### src/rtl/retire_unit_pkg.sv
// rtl/retire_unit_pkg.sv - shared types for the in-order retire stage
package retire_unit_pkg;

    // One reorder-buffer entry as presented in the head window.
    typedef struct packed {
        logic [31:0] pc;
        logic        dest_reg_valid;
        logic [4:0]  dest_reg;
        logic [31:0] result_lo;
        logic [31:0] result_hi;
        logic        hilo_wr;
        logic        exc;
    } rob_entry_t;

    typedef enum logic [1:0] {
        RS_RUN,
        RS_EXC,
        RS_FLUSHWAIT
    } retire_state_t;

    localparam logic [4:0] GPR_ZERO = 5'd0;

endpackage

### src/rtl/retire_select.sv
// rtl/retire_select.sv - head-window retire count, exception index and write masks
module retire_select
    import retire_unit_pkg::*;
#(
    parameter  int EXT_COUNT    = 4,
    parameter  int DEPTH        = 16,
    localparam int DEPTHLOG2    = $clog2(DEPTH),
    localparam int EXTCOUNTLOG2 = $clog2(EXT_COUNT)
) (
    input  rob_entry_t              slot_data [EXT_COUNT],
    input  logic                    slot_valid [EXT_COUNT],
    input  logic [DEPTHLOG2:0]      rob_used_count,
    output logic [EXTCOUNTLOG2:0]   ret_n,
    output logic                    exc_found,
    output logic [EXTCOUNTLOG2-1:0] exc_idx,
    output logic                    wr_mask [EXT_COUNT],
    output logic                    hilo_found,
    output logic [EXTCOUNTLOG2-1:0] hilo_idx
);

    logic stop;
    logic in_win;

    // Count the leading run of retire-eligible entries; the first blocker may be an exception.
    always_comb begin
        ret_n     = '0;
        exc_found = 1'b0;
        exc_idx   = '0;
        stop      = 1'b0;
        in_win    = 1'b0;
        for (int k = 0; k < EXT_COUNT; k++) begin
            // Entries at or beyond the occupancy count carry stale valid bits.
            in_win = int'(rob_used_count) > k;
            if (!stop) begin
                if (in_win && slot_valid[k] && !slot_data[k].exc) begin
                    ret_n = ret_n + (EXTCOUNTLOG2+1)'(1);
                end else begin
                    stop = 1'b1;
                    if (in_win && slot_valid[k] && slot_data[k].exc) begin
                        exc_found = 1'b1;
                        exc_idx   = EXTCOUNTLOG2'(k);
                    end
                end
            end
        end
    end

    // GPR lane enables: an older lane is masked when a younger retiring lane writes the same register.
    always_comb begin
        for (int k = 0; k < EXT_COUNT; k++) begin
            wr_mask[k] = 1'b0;
        end
        for (int k = 0; k < EXT_COUNT; k++) begin
            if (k < int'(ret_n) && slot_data[k].dest_reg_valid && slot_data[k].dest_reg != GPR_ZERO) begin
                wr_mask[k] = 1'b1;
                for (int j = k + 1; j < EXT_COUNT; j++) begin
                    if (j < int'(ret_n) && slot_data[j].dest_reg_valid &&
                        slot_data[j].dest_reg == slot_data[k].dest_reg) begin
                        wr_mask[k] = 1'b0;
                    end
                end
            end
        end
    end

    // HI/LO source: the youngest retiring entry that writes HI/LO.
    always_comb begin
        hilo_found = 1'b0;
        hilo_idx   = '0;
        for (int k = 0; k < EXT_COUNT; k++) begin
            if (k < int'(ret_n) && slot_data[k].hilo_wr) begin
                hilo_found = 1'b1;
                hilo_idx   = EXTCOUNTLOG2'(k);
            end
        end
    end

endmodule

### src/rtl/retire_unit.sv
// rtl/retire_unit.sv - in-order commit stage behind the reorder buffer
module retire_unit
    import retire_unit_pkg::*;
#(
    parameter  int EXT_COUNT    = 4,
    parameter  int DEPTH        = 16,
    localparam int DEPTHLOG2    = $clog2(DEPTH),
    localparam int EXTCOUNTLOG2 = $clog2(EXT_COUNT)
) (
    input  logic                    clock,
    input  logic                    reset_n,
    input  rob_entry_t              slot_data [EXT_COUNT],
    input  logic                    slot_valid [EXT_COUNT],
    input  logic                    rob_empty,
    input  logic [DEPTHLOG2:0]      rob_used_count,
    input  logic                    stall,
    output logic                    consume,
    output logic [EXTCOUNTLOG2-1:0] consume_count,
    output logic                    rf_wr_en [EXT_COUNT],
    output logic [4:0]              rf_wr_reg [EXT_COUNT],
    output logic [31:0]             rf_wr_data [EXT_COUNT],
    output logic                    hilo_wr_en,
    output logic [31:0]             hi_data,
    output logic [31:0]             lo_data,
    output logic                    exc_valid,
    output logic [31:0]             exc_pc,
    input  logic                    exc_ack,
    output logic [31:0]             retired_count
);

    retire_state_t             state;
    logic [EXTCOUNTLOG2:0]     ret_n;
    logic                      exc_found;
    logic [EXTCOUNTLOG2-1:0]   exc_idx;
    logic                      wr_mask [EXT_COUNT];
    logic                      hilo_found;
    logic [EXTCOUNTLOG2-1:0]   hilo_idx;
    logic                      run_ok;
    logic                      do_retire;
    logic                      take_exc;

    retire_select #(
        .EXT_COUNT (EXT_COUNT),
        .DEPTH     (DEPTH)
    ) u_select (
        .slot_data      (slot_data),
        .slot_valid     (slot_valid),
        .rob_used_count (rob_used_count),
        .ret_n          (ret_n),
        .exc_found      (exc_found),
        .exc_idx        (exc_idx),
        .wr_mask        (wr_mask),
        .hilo_found     (hilo_found),
        .hilo_idx       (hilo_idx)
    );

    // Stall dominates: with stall high neither retirement nor exception entry happens.
    assign run_ok        = (state == RS_RUN) && !stall && !rob_empty;
    assign do_retire     = run_ok && (ret_n != '0);
    assign take_exc      = run_ok && exc_found;
    assign consume       = do_retire;
    assign consume_count = do_retire ? EXTCOUNTLOG2'(ret_n - (EXTCOUNTLOG2+1)'(1)) : '0;

    // Exception sequencing: hold the report until acknowledged, then wait for the flush to drain the ROB.
    always_ff @(posedge clock or negedge reset_n) begin
        if (!reset_n) begin
            state     <= RS_RUN;
            exc_valid <= 1'b0;
            exc_pc    <= '0;
        end else begin
            case (state)
                RS_RUN: begin
                    if (take_exc) begin
                        state     <= RS_EXC;
                        exc_valid <= 1'b1;
                        exc_pc    <= slot_data[exc_idx].pc;
                    end
                end
                RS_EXC: begin
                    if (exc_ack) begin
                        state     <= RS_FLUSHWAIT;
                        exc_valid <= 1'b0;
                    end
                end
                RS_FLUSHWAIT: begin
                    if (rob_empty) begin
                        state <= RS_RUN;
                    end
                end
                default: state <= RS_RUN;
            endcase
        end
    end

    // Architectural-state writes land one cycle after the consume handshake.
    always_ff @(posedge clock or negedge reset_n) begin
        if (!reset_n) begin
            for (int k = 0; k < EXT_COUNT; k++) begin
                rf_wr_en[k]   <= 1'b0;
                rf_wr_reg[k]  <= '0;
                rf_wr_data[k] <= '0;
            end
            hilo_wr_en    <= 1'b0;
            hi_data       <= '0;
            lo_data       <= '0;
            retired_count <= '0;
        end else begin
            for (int k = 0; k < EXT_COUNT; k++) begin
                rf_wr_en[k] <= do_retire && wr_mask[k];
                if (do_retire) begin
                    rf_wr_reg[k]  <= slot_data[k].dest_reg;
                    rf_wr_data[k] <= slot_data[k].result_lo;
                end
            end
            hilo_wr_en <= do_retire && hilo_found;
            if (do_retire && hilo_found) begin
                hi_data <= slot_data[hilo_idx].result_hi;
                lo_data <= slot_data[hilo_idx].result_lo;
            end
            if (do_retire) begin
                retired_count <= retired_count + 32'(ret_n);
            end
        end
    end

endmodule
### config.mk
export PLATFORM = asap7
export DESIGN_NAME = retire_unit
export DESIGN_NICKNAME = d
export VERILOG_FILES = /design/src/rtl/retire_unit_pkg.sv /design/src/rtl/retire_select.sv /design/src/rtl/retire_unit.sv
export SDC_FILE = /design/constraint.sdc
export NUM_CORES = 1
export LEC_CHECK = 0
export ABC_AREA = 1
export ABC_CLOCK_PERIOD_IN_PS = 380
export BUFFER_PORTS_ARGS = -buffer_cell BUFx4_ASAP7_75t_R
export CAP_MARGIN = 20
export CELL_PAD_IN_SITES_DETAIL_PLACEMENT = 0
export CELL_PAD_IN_SITES_GLOBAL_PLACEMENT = 2
export CORE_MARGIN = 2
export CORE_UTILIZATION = 24
export CORNER = TC
export DETAILED_ROUTE_END_ITERATION = 10
export PLACE_DENSITY = 0.69
export SLEW_MARGIN = 20
export SYNTH_ARGS = -nofsm -noshare
export SYNTH_HDL_FRONTEND = slang
export SYNTH_HIERARCHICAL = 1
export SYNTH_MINIMUM_KEEP_SIZE = 0
export SYNTH_SLANG_ARGS = --single-unit
export TNS_END_PERCENT = 100
### constraint.sdc
# times in ps, capacitances in fF
create_clock -name clock -period 380 [get_ports clock]
set_clock_uncertainty 5 [all_clocks]
set_input_delay 0 -clock clock [delete_from_list [all_inputs] [get_ports clock]]
set_output_delay 0 -clock clock [all_outputs]
set_load 1 [all_outputs]
==> results of run 1 <==
-- through the flow --
step	power, mW	setup WS (ps)
detailed placement	2.74	0.357
global route	4.02	6.13
global placement	2.74	4.54
CTS	3.80	15.5
finish	3.87	12.8
floorplan	2.00	31.3
-- Yosys cell counts (all sizes together), types with 4 or more instances --
cell	instances
NAND2	32
OAI21	9
INV	316
NAND3	13
NOR2	265
AO22	65
AOI21	4
OR5	8
AND2	85
BUF	117
NOR3	7
AND3	30
AO21	283
OA21	227
DFFASRHQN	284
OR4	33
XOR2	56
OR2	64
-- final timing paths --
kind	start	endpoint	slack, ps	cells after the start
max	rob_used_count[3]	hi_data[2]	13	18
min	slot_data[1]	lo_data[4]	3	5
max reg2reg	state[0]	exc_pc[18]	44	6
min reg2reg	retired_count[21]	retired_count[21]	57	1
max in group asynchronous	reset_n	rf_wr_data[30]	222	7
min in group asynchronous	reset_n	retired_count[12]	20	6
-- logic make-up after synthesis --
logic type | after synthesis | share of synthesized area [%]
buffers and inverters | 433 | 9.49
DFF | 284 | 42.7
xor gates and xnor gates | 58 | 3.69
AOI/OAI and AO/OA | 593 | 23.9
and+or+nand+nor | 540 | 20.1
other | 1 | 0.0174
adders and majority gates | 1 | 0.0810
-- layer usage --
layer | GRT usage, % | up-vias
M2 | 20.3 | 14200
M3 | 16.0 | 1642
M6 | 0 | 0
M5 | 2.89 | 2
M4 | 4.58 | 368
M7 | 0 | -
M1 | - | 9899
-- tightest hold or removal path: stages --
cell and delay, ps:
BUFx4 23, NAND2x2 15, NAND3x1 10, AND2x4 30, AO21x1 27
-- where the power goes --
part	switching, mW	total (mW)	internal, mW	leakage, nW
registers	0.181	1.33	1.14	50.4
logic	0.632	1.76	1.13	311
clock network	0.353	0.778	0.425	12.4
-- layout make-up --
| cell class | instances | area share [%] |
|---|---|---|
| clock inverter | 5 | 0.115 |
| tie | 284 | 2.89 |
| timing repair buffer | 1848 | 36.9 |
| clock buffer | 30 | 1.78 |
| multi-input combinational | 1192 | 28.0 |
| sequential | 284 | 25.0 |
| inverter | 316 | 3.25 |
| tap | 298 | 2.02 |
-- timing repair --
item	CTS	global route
hold buffers	645	410
hold endpoints to repair	478	178
setup buffers	0	0
==> impl_summary.log, run 1 <==
INFO  metric run_status = completed
INFO  metric whs = 2.90 ps
INFO  metric globalplace.congestion = 0.571
INFO  metric synth_seq_cells = 284
INFO  metric floorplan.die.width = 36.4 um
INFO  metric worst_path_dominant_cell_family = buffers and inverters
INFO  metric ant_nets = 0
INFO  metric startpoint_type = primary input
INFO  metric multiInputGateArea = 120 um2
INFO  metric floorplan.initialDensity = 24.3%
INFO  metric grt_max_degree = 69
INFO  metric routed-wl-m3 = 4500 um
INFO  metric synth_flop_cell = DFFASRHQNx1
INFO  metric cts.root.buffer_cell = BUFx8
INFO  metric clk-insertion-delay-late = 93 ps
INFO  metric grt_usage = 8.87%
INFO  metric final_layout_size_suffix_gt1_share = 62.0%
INFO  metric yosys-top-cells-area = DFFASRHQNx1 43%, OA21x2 9.2%, NOR2x1 9.0%, AO21x1 6.0%, INVx1 5.4%
INFO  metric synth_top_area_share = 42.7%
INFO  metric rsz0062_at_grt = no
INFO  metric power.density = 8990 mW/mm2
INFO  metric route.vias.total = 26100
INFO  metric netlist_area = 252 um2
INFO  metric timing_max_transition_violations_final = 0
INFO  metric buffer_ports.inserted = 714
INFO  metric area_growth = 70.6%
INFO  metric setup_violating_endpoint_count_in_the_final_report = 0
INFO  metric cp_num_buf_inv = 7
INFO  metric timing_worst_slew_pin_value = 143 ps
INFO  metric required = 457 ps
INFO  metric insertedDiodeCount = 0
INFO  metric core-area = 0.00104 mm2
INFO  metric layout.area.seq = 108 um2
INFO  metric first_pass_iters = 4
INFO  metric asyncSetResetFlopFracSynth = 100%
INFO  metric post_layout_nonfiller_instances = 4257
INFO  metric hpwlAfterDp = 7960 um
INFO  metric fillers = 5370
INFO  metric global_route_overflow = 0
INFO  metric setup.worst_path.end_class = flip-flop
INFO  metric detailedRoute.firstIterationViolations = 450
INFO  metric register_ranked_first_by_flip_flop_count = rf_wr_data
INFO  metric ys_seq_area_share = 42.7%
INFO  metric design.portCount = 715
INFO  metric cts_buffer_depth = 3
INFO  metric synth.avg_cell_area = 0.132 um2
INFO  metric worstPathCellList = BUFx4 -> NOR2x2 -> NAND2x1 -> OAI21x1 -> NOR2x2 -> NAND2x2 -> NOR2x2 -> AO21x2 -> NAND2x2 -> INVx3 -> BUFx6f -> AO21x1 -> BUFx2 -> AO22x1 -> BUFx2 -> BUFx2 -> AO21x1 -> BUFx2
INFO  metric final_net_count = 4377
INFO  metric fin_setup_tns = 0 ps
INFO  metric commonest_cells_after_routing_fill_and_taps_aside = 1057 x BUFx2, 713 x BUFx4, 307 x INVx1
INFO  metric max_cap_violations = 0
INFO  metric cp.arrival = 444 ps
INFO  metric htree_num_levels = 1
INFO  metric route.final.wire_length = 10500 um
INFO  metric maxClockFrequency = 2720 MHz
INFO  metric largest_register_ff_count = 128
INFO  metric yosysUniqueCellTypes = 36
INFO  metric syn-instance-count = 1910
INFO  metric min_period_over_period = 96.6%
INFO  metric tritoncts.num_buffers = 20
INFO  metric type_of_the_setup_path_with_the_least_slack = primary input to flip-flop
INFO  metric wire_length_of_the_first_global_routing_pass = 14500 um
INFO  metric postPlaceCellArea = 345 um2
INFO  metric place_inst = 3167
INFO  metric leakage_dissipation = 374 nW
INFO  metric wire_per_inst = 2.47 um
INFO  metric vdd_drop_max = 3850 uV
INFO  metric cts_num_sinks = 284
INFO  metric path_common_cell = BUFx2
INFO  metric relSlewSlack = 55.2%
INFO  metric finalHoldViolations = 0
INFO  metric finalWorstPathRequiredPeriod = 367 ps
INFO  metric rows = 119
INFO  metric cp_slowest_stage_delay = 39 ps
INFO  metric die_area = 0.00133 mm2
INFO  metric synth_top_cell_by_area = DFFASRHQNx1
INFO  metric crit_path_max_fanout = 44
INFO  metric worst_setup_hold_path_clk_slew = 14 ps
INFO  metric fin_util = 41.4%
INFO  metric number_of_warnings_issued_by_yosys = 33
INFO  metric vias_per_cell = 6.12
INFO  metric detail_route.wirelength.m2 = 3990 um
INFO  metric final_common_cell = BUFx2
INFO  metric min-delay-path-class = primary input to flip-flop
INFO  metric m4WireLength = 1450 um
INFO  metric tritoncts_clock_tree = built
INFO  metric critical-path-slowest-cell = AO21x1
INFO  metric final_cell_area = 430 um2
INFO  metric drcViolationCount = 0
INFO  metric die_height = 36.4 um
INFO  metric via_count_of_the_first_global_routing_pass = 22900
(Power assumes the default switching activity.)
==> run 2: changes to the inputs <==
- CORE_UTILIZATION: 24 -> 32
- PLACE_DENSITY: 0.69 -> 0.9
==> impl_summary.log, run 2 (same netlist as run 1, synthesis figures left out) <==
INFO  metric postPlaceCellArea = 343 um2
INFO  metric finalWorstPathRequiredPeriod = 358 ps
INFO  metric wire_per_inst = 2.39 um
INFO  metric insertedDiodeCount = 0
INFO  metric final_cell_area = 421 um2
INFO  metric via_count_of_the_first_global_routing_pass = 22800
INFO  metric hpwlAfterDp = 7320 um
INFO  metric route.final.wire_length = 9870 um
INFO  metric core-area = 778 um2
INFO  metric type_of_the_setup_path_with_the_least_slack = primary input to output pin
INFO  metric setup_violating_endpoint_count_in_the_final_report = 0
INFO  metric rsz0062_at_grt = no
INFO  metric first_pass_iters = 4
INFO  metric timing_worst_slew_pin_value = 199 ps
INFO  metric die_area = 0.00103 mm2
INFO  metric floorplan.initialDensity = 32.4%
INFO  metric fillers = 3943
INFO  metric maxClockFrequency = 2790 MHz
INFO  metric buffer_ports.inserted = 714
INFO  metric detailedRoute.firstIterationViolations = 559
INFO  metric global_route_overflow = 0
INFO  metric setup.worst_path.end_class = output pin
INFO  metric grt_max_degree = 83
INFO  metric relSlewSlack = 37.8%
INFO  metric worst_setup_hold_path_clk_slew = 16 ps
INFO  metric cts.root.buffer_cell = BUFx8
INFO  metric whs = 1.76 ps
INFO  metric design.portCount = 715
INFO  metric min-delay-path-class = primary input to flip-flop
INFO  metric drcViolationCount = 0
INFO  metric final_layout_size_suffix_gt1_share = 61.0%
INFO  metric crit_path_max_fanout = 21
INFO  metric rows = 103
INFO  metric final_net_count = 4283
INFO  metric required = 375 ps
INFO  metric wire_length_of_the_first_global_routing_pass = 13900 um
INFO  metric globalplace.congestion = 0.597
INFO  metric grt_usage = 10.7%
INFO  metric place_inst = 3114
INFO  metric tritoncts_clock_tree = built
INFO  metric route.vias.total = 25800
INFO  metric max_cap_violations = 0
INFO  metric largest_register_ff_count = 128
INFO  metric register_ranked_first_by_flip_flop_count = rf_wr_data
INFO  metric area_growth = 67.2%
INFO  metric cts_buffer_depth = 3
INFO  metric floorplan.die.width = 32.1 um
INFO  metric ant_nets = 0
INFO  metric min_period_over_period = 94.3%
INFO  metric die_height = 32.1 um
INFO  metric finalHoldViolations = 0
INFO  metric post_layout_nonfiller_instances = 4122
INFO  metric power.density = 9000 mW/mm2
INFO  metric vias_per_cell = 6.26
INFO  metric cp.arrival = 353 ps
INFO  metric startpoint_type = primary input
INFO  metric clk-insertion-delay-late = 91 ps
INFO  metric commonest_cells_after_routing_fill_and_taps_aside = 975 x BUFx2, 713 x BUFx4, 307 x INVx1
INFO  metric run_status = completed
INFO  metric leakage_dissipation = 365 nW
INFO  metric cts_num_sinks = 284
INFO  metric tritoncts.num_buffers = 19
INFO  metric htree_num_levels = 1
INFO  metric vdd_drop_max = 3850 uV
INFO  metric fin_util = 54.2%
INFO  metric final_common_cell = BUFx2
INFO  metric timing_max_transition_violations_final = 0
INFO  metric total_power_after_layout = 3.79 mW
-- run 2: metal layers --
metal  share of wire [%]  GRT usage (%)  routed length, um  vias up
M2                    35           23.5               3430    13700
M7                     0              0                  0        -
M6                     0              0                  0        0
M5                   5.2           3.40                510        2
M3                    44           19.4               4330     1998
M4                    16           6.44               1590      396
M1                     -              -                  -     9710
-- run 2: worst paths after layout --
kind                                        start                 to  slack, ps  cells past startpoint
max in group asynchronous                 reset_n     rf_wr_data[39]        265                      6
worst min register to register  retired_count[21]  retired_count[21]         58                      1
worst max register to register           state[0]         exc_pc[27]         51                      6
worst min-delay path                        stall  retired_count[28]          2                      7
worst max-delay path            rob_used_count[3]            consume         22                     13
min in group asynchronous                 reset_n  retired_count[13]         25                      6
-- run 2: area by class of cell --
type                       count  area [um2]  area share [%]
clock inverter                 8        1.01           0.239
tap                          258        7.52            1.79
clock buffer                  25        6.53            1.55
inverter                     316        14.0            3.31
tie                          284        12.4            2.95
sequential                   284         108            25.5
timing repair buffer        1755         152            36.0
multi-input combinational   1192         120            28.6
-- run 2: power by group --
| group | leakage (nW) | internal [mW] | total (mW) | switching (mW) |
|---|---|---|---|---|
| registers | 50.4 | 1.14 | 1.33 | 0.183 |
| logic | 304 | 1.12 | 1.75 | 0.626 |
| clock network | 11.0 | 0.370 | 0.716 | 0.346 |
| total | 365 | 2.64 | 3.79 | 1.16 |
-- run 2: stage by stage --
stage / setup WS [ps] / setup TNS [ps]
finish: 21.7 / 0
global route: 7.44 / 0
CTS: 7.44 / 0
detailed placement: -1.47 / -8.03
global placement: 3.29 / 0
floorplan: 31.3 / 0
-- run 2: critical path, stage by stage --
cell and delay [ps]:
BUFx4 25, NOR2x2 16, NAND2x1 12, OAI21x1 22, BUFx3 28, NOR3x2 18, AND2x4 29, INVx1 15
AND3x1 32, NOR2x2 28, BUFx6f 33, BUFx3 42, BUFx4 38
-- run 2: timing repair --
action,4_1_cts,5_1_grt
setup buffers,0,1
hold buffers,631,343
setup endpoints to repair,0,1
endpoints found under the hold margin,382,173
==> run 3: changes to the inputs <==
--- a/config.mk
+++ b/config.mk
@@ -18,3 +18,2 @@
 export PLACE_DENSITY = 0.9
-export SLEW_MARGIN = 20
 export SYNTH_ARGS = -nofsm -noshare
==> constraint.sdc (replaced) <==
# times in ps, capacitances in fF
create_clock -name clock -period 380 [get_ports clock]
set_clock_uncertainty 5 [all_clocks]
set_input_delay 76 -clock clock [delete_from_list [all_inputs] [get_ports clock]]
set_output_delay 76 -clock clock [all_outputs]
set_load 1 [all_outputs]
==> impl_summary.log, run 3 (same netlist as run 1, synthesis figures left out) <==
INFO  metric critical-path-slowest-cell = AND2x4
INFO  metric worst_path_dominant_cell_family = simple AND/OR/NAND/NOR gates
INFO  metric cp_num_buf_inv = 4
INFO  metric core-area = 778 um2
INFO  metric clk-insertion-delay-late = 91 ps
INFO  metric max_cap_violations = 0
INFO  metric grt_usage = 10.2%
INFO  metric largest_register_ff_count = 128
INFO  metric layout_setup_ws = -5.91 ps
INFO  metric design.portCount = 715
INFO  metric post_layout_nonfiller_instances = 3200
INFO  metric htree_num_levels = 1
INFO  metric clock_power_share = 19.8%
INFO  metric worstPathCellList = BUFx12f -> NOR2x2 -> AOI21x1 -> NAND3x2 -> INVx2 -> AO21x1 -> AND2x2 -> INVx3 -> AND3x4 -> NOR2x2 -> AND2x4 -> BUFx6f
INFO  metric cp.arrival = 305 ps
INFO  metric first_pass_iters = 4
INFO  metric pre_cts_slack = -81.6 ps
INFO  metric min_period_over_period = 102%
INFO  metric crit_path_max_fanout = 5
INFO  metric finalHoldViolations = 0
INFO  metric drcViolationCount = 0
INFO  metric layout.area.seq = 108 um2
INFO  metric cts_buffer_depth = 3
INFO  metric type_of_the_setup_path_with_the_least_slack = primary input to output pin
INFO  metric cts.root.buffer_cell = BUFx8
INFO  metric tritoncts_clock_tree = built
INFO  metric relSlewSlack = 54.2%
INFO  metric setup.worst_path.end_class = output pin
INFO  metric final_layout_size_suffix_gt1_share = 50.9%
INFO  metric timing_worst_slew_pin_value = 146 ps
INFO  metric fin_util = 46.3%
INFO  metric min-delay-path-class = primary input to async pin
INFO  metric floorplan.die.width = 32.1 um
INFO  metric die_height = 32.1 um
INFO  metric route.final.wire_length = 9060 um
INFO  metric final_net_count = 3363
INFO  metric required = 299 ps
INFO  metric hpwlAfterDp = 7430 um
INFO  metric startpoint_type = primary input
INFO  metric leakage_dissipation = 313 nW
INFO  metric path_common_cell = NOR2x2
INFO  metric grt_max_degree = 61
INFO  metric power.density = 9500 mW/mm2
INFO  metric multiInputGateArea = 124 um2
INFO  metric cts_num_sinks = 284
INFO  metric net_switching_component_of_the_power = 1.05 mW
INFO  metric finalWorstPathRequiredPeriod = 386 ps
INFO  metric fillers = 3998
INFO  metric insertedDiodeCount = 0
INFO  metric timing_max_transition_violations_final = 0
INFO  metric register_ranked_first_by_flip_flop_count = rf_wr_data
INFO  metric wire_per_inst = 2.83 um
INFO  metric worst_setup_hold_path_clk_slew = 16 ps
INFO  metric global_route_overflow = 0
INFO  metric vdd_drop_max = 3600 uV
INFO  metric cell_internal_pwr = 2.37 mW
INFO  metric cp_slowest_stage_delay = 26 ps
INFO  metric place_inst = 3156
INFO  metric maxClockFrequency = 2590 MHz
INFO  metric ant_nets = 0
INFO  metric rsz0062_at_grt = yes
INFO  metric die_area = 0.00103 mm2
INFO  metric seq_power_share = 39.1%
INFO  metric route.vias.total = 21400
INFO  metric commonest_cells_after_routing_fill_and_taps_aside = 705 x BUFx4, 304 x INVx1, 284 x DFFASRHQNx1, 284 x TIEHIx1, 227 x OA21x2
INFO  metric comb_power_share = 41.0%
INFO  metric globalplace.congestion = 0.596
INFO  metric vias_per_cell = 6.69
INFO  metric floorplan.initialDensity = 32.4%
INFO  metric buffer_ports.inserted = 714
INFO  metric final_common_cell = BUFx4
INFO  metric setup_violating_endpoint_count_in_the_final_report = 3
INFO  metric wire_length_of_the_first_global_routing_pass = 13000 um
INFO  metric netSwitchingFraction = 30.7%
INFO  metric rows = 103
INFO  metric detailedRoute.firstIterationViolations = 490
INFO  metric failed_checks = setup timing
INFO  metric via_count_of_the_first_global_routing_pass = 19900
INFO  metric run_status = finished, violations left
INFO  metric tritoncts.num_buffers = 18
INFO  metric area_growth = 42.9%
[run 3: cell types whose count changed in the layout (fill, tap and decap cells not counted), moves of 7 or more]
cell    delta
BUFx2    -970
NOR2x1    -55
NOR2x2    +55
BUFx3     +37
BUFx6f    +18
BUFx4      -8
AND2x2     -7
AND2x4     +7
[run 3: per-stage QoR]
step	hold WS (ps)	power [mW]	TNS [ps]	cell area, um2
2_1_floorplan	49.8	2.03	-7653	271
3_3_place_gp	56.5	2.76	-16276	351
3_5_place_dp	58.0	2.77	-17130	351
4_1_cts	0.701	3.46	-30.4	360
5_1_grt	0.0294	3.55	-52.4	360
6_report	0.975	3.42	-16.7	360
[run 3: final cells by class]
cell class,count,share of cell area (%)
flip-flops and latches,284,29.9
clock inverters,6,0.146
well taps,258,2.09
tie cells,284,3.45
clock buffers,24,1.74
inverters,316,3.90
multi-input cells,1192,34.5
repair buffers,836,24.3
[run 3: repair_timing]
| action | CTS | global route |
|---|---|---|
| setup buffers | 10 | 4 |
| hold buffers | 2 | 0 |
| gates cloned | 0 | 0 |
| endpoints found under the setup margin | 3 | 3 |
| pin swaps | 13 | 8 |
| endpoints found under the hold margin | 54 | 0 |
| resized for setup | 31 | 1 |
[run 3: final timing paths]
kind	from	to	slack, ps	cells after the start
setup / recovery	rob_used_count[4]	consume_count[1]	-6	12
hold / removal	reset_n	retired_count[9]	1	2
setup reg to reg	state[0]	retired_count[30]	34	10
hold reg to reg	retired_count[21]	retired_count[21]	57	1
max in group asynchronous	reset_n	rf_wr_data[113]	226	3
min in group clock	slot_data[53]	rf_wr_data[19]	9	2
[run 3: per-layer routing]
metal / vias to the layer above / routed length (um) / global-route usage (%) / share of wire [%]
M7: - / 0 / 0 / 0
M3: 1597 / 3730 / 17.9 / 41
M4: 424 / 1560 / 7.76 / 17
M1: 7867 / - / - / -
M5: 8 / 656 / 4.11 / 7.2
M2: 11500 / 3110 / 21.0 / 34
M6: 0 / 0 / 0 / 0
[run 3: power groups by stage]
stage	logic, mW	clock network [mW]	registers [mW]
final	1.40	0.680	1.34
after global routing	1.48	0.720	1.35
after CTS	1.42	0.694	1.34
after detailed placement	1.41	0	1.36
after global placement	1.41	0	1.35
after floorplan	0.703	0	1.33
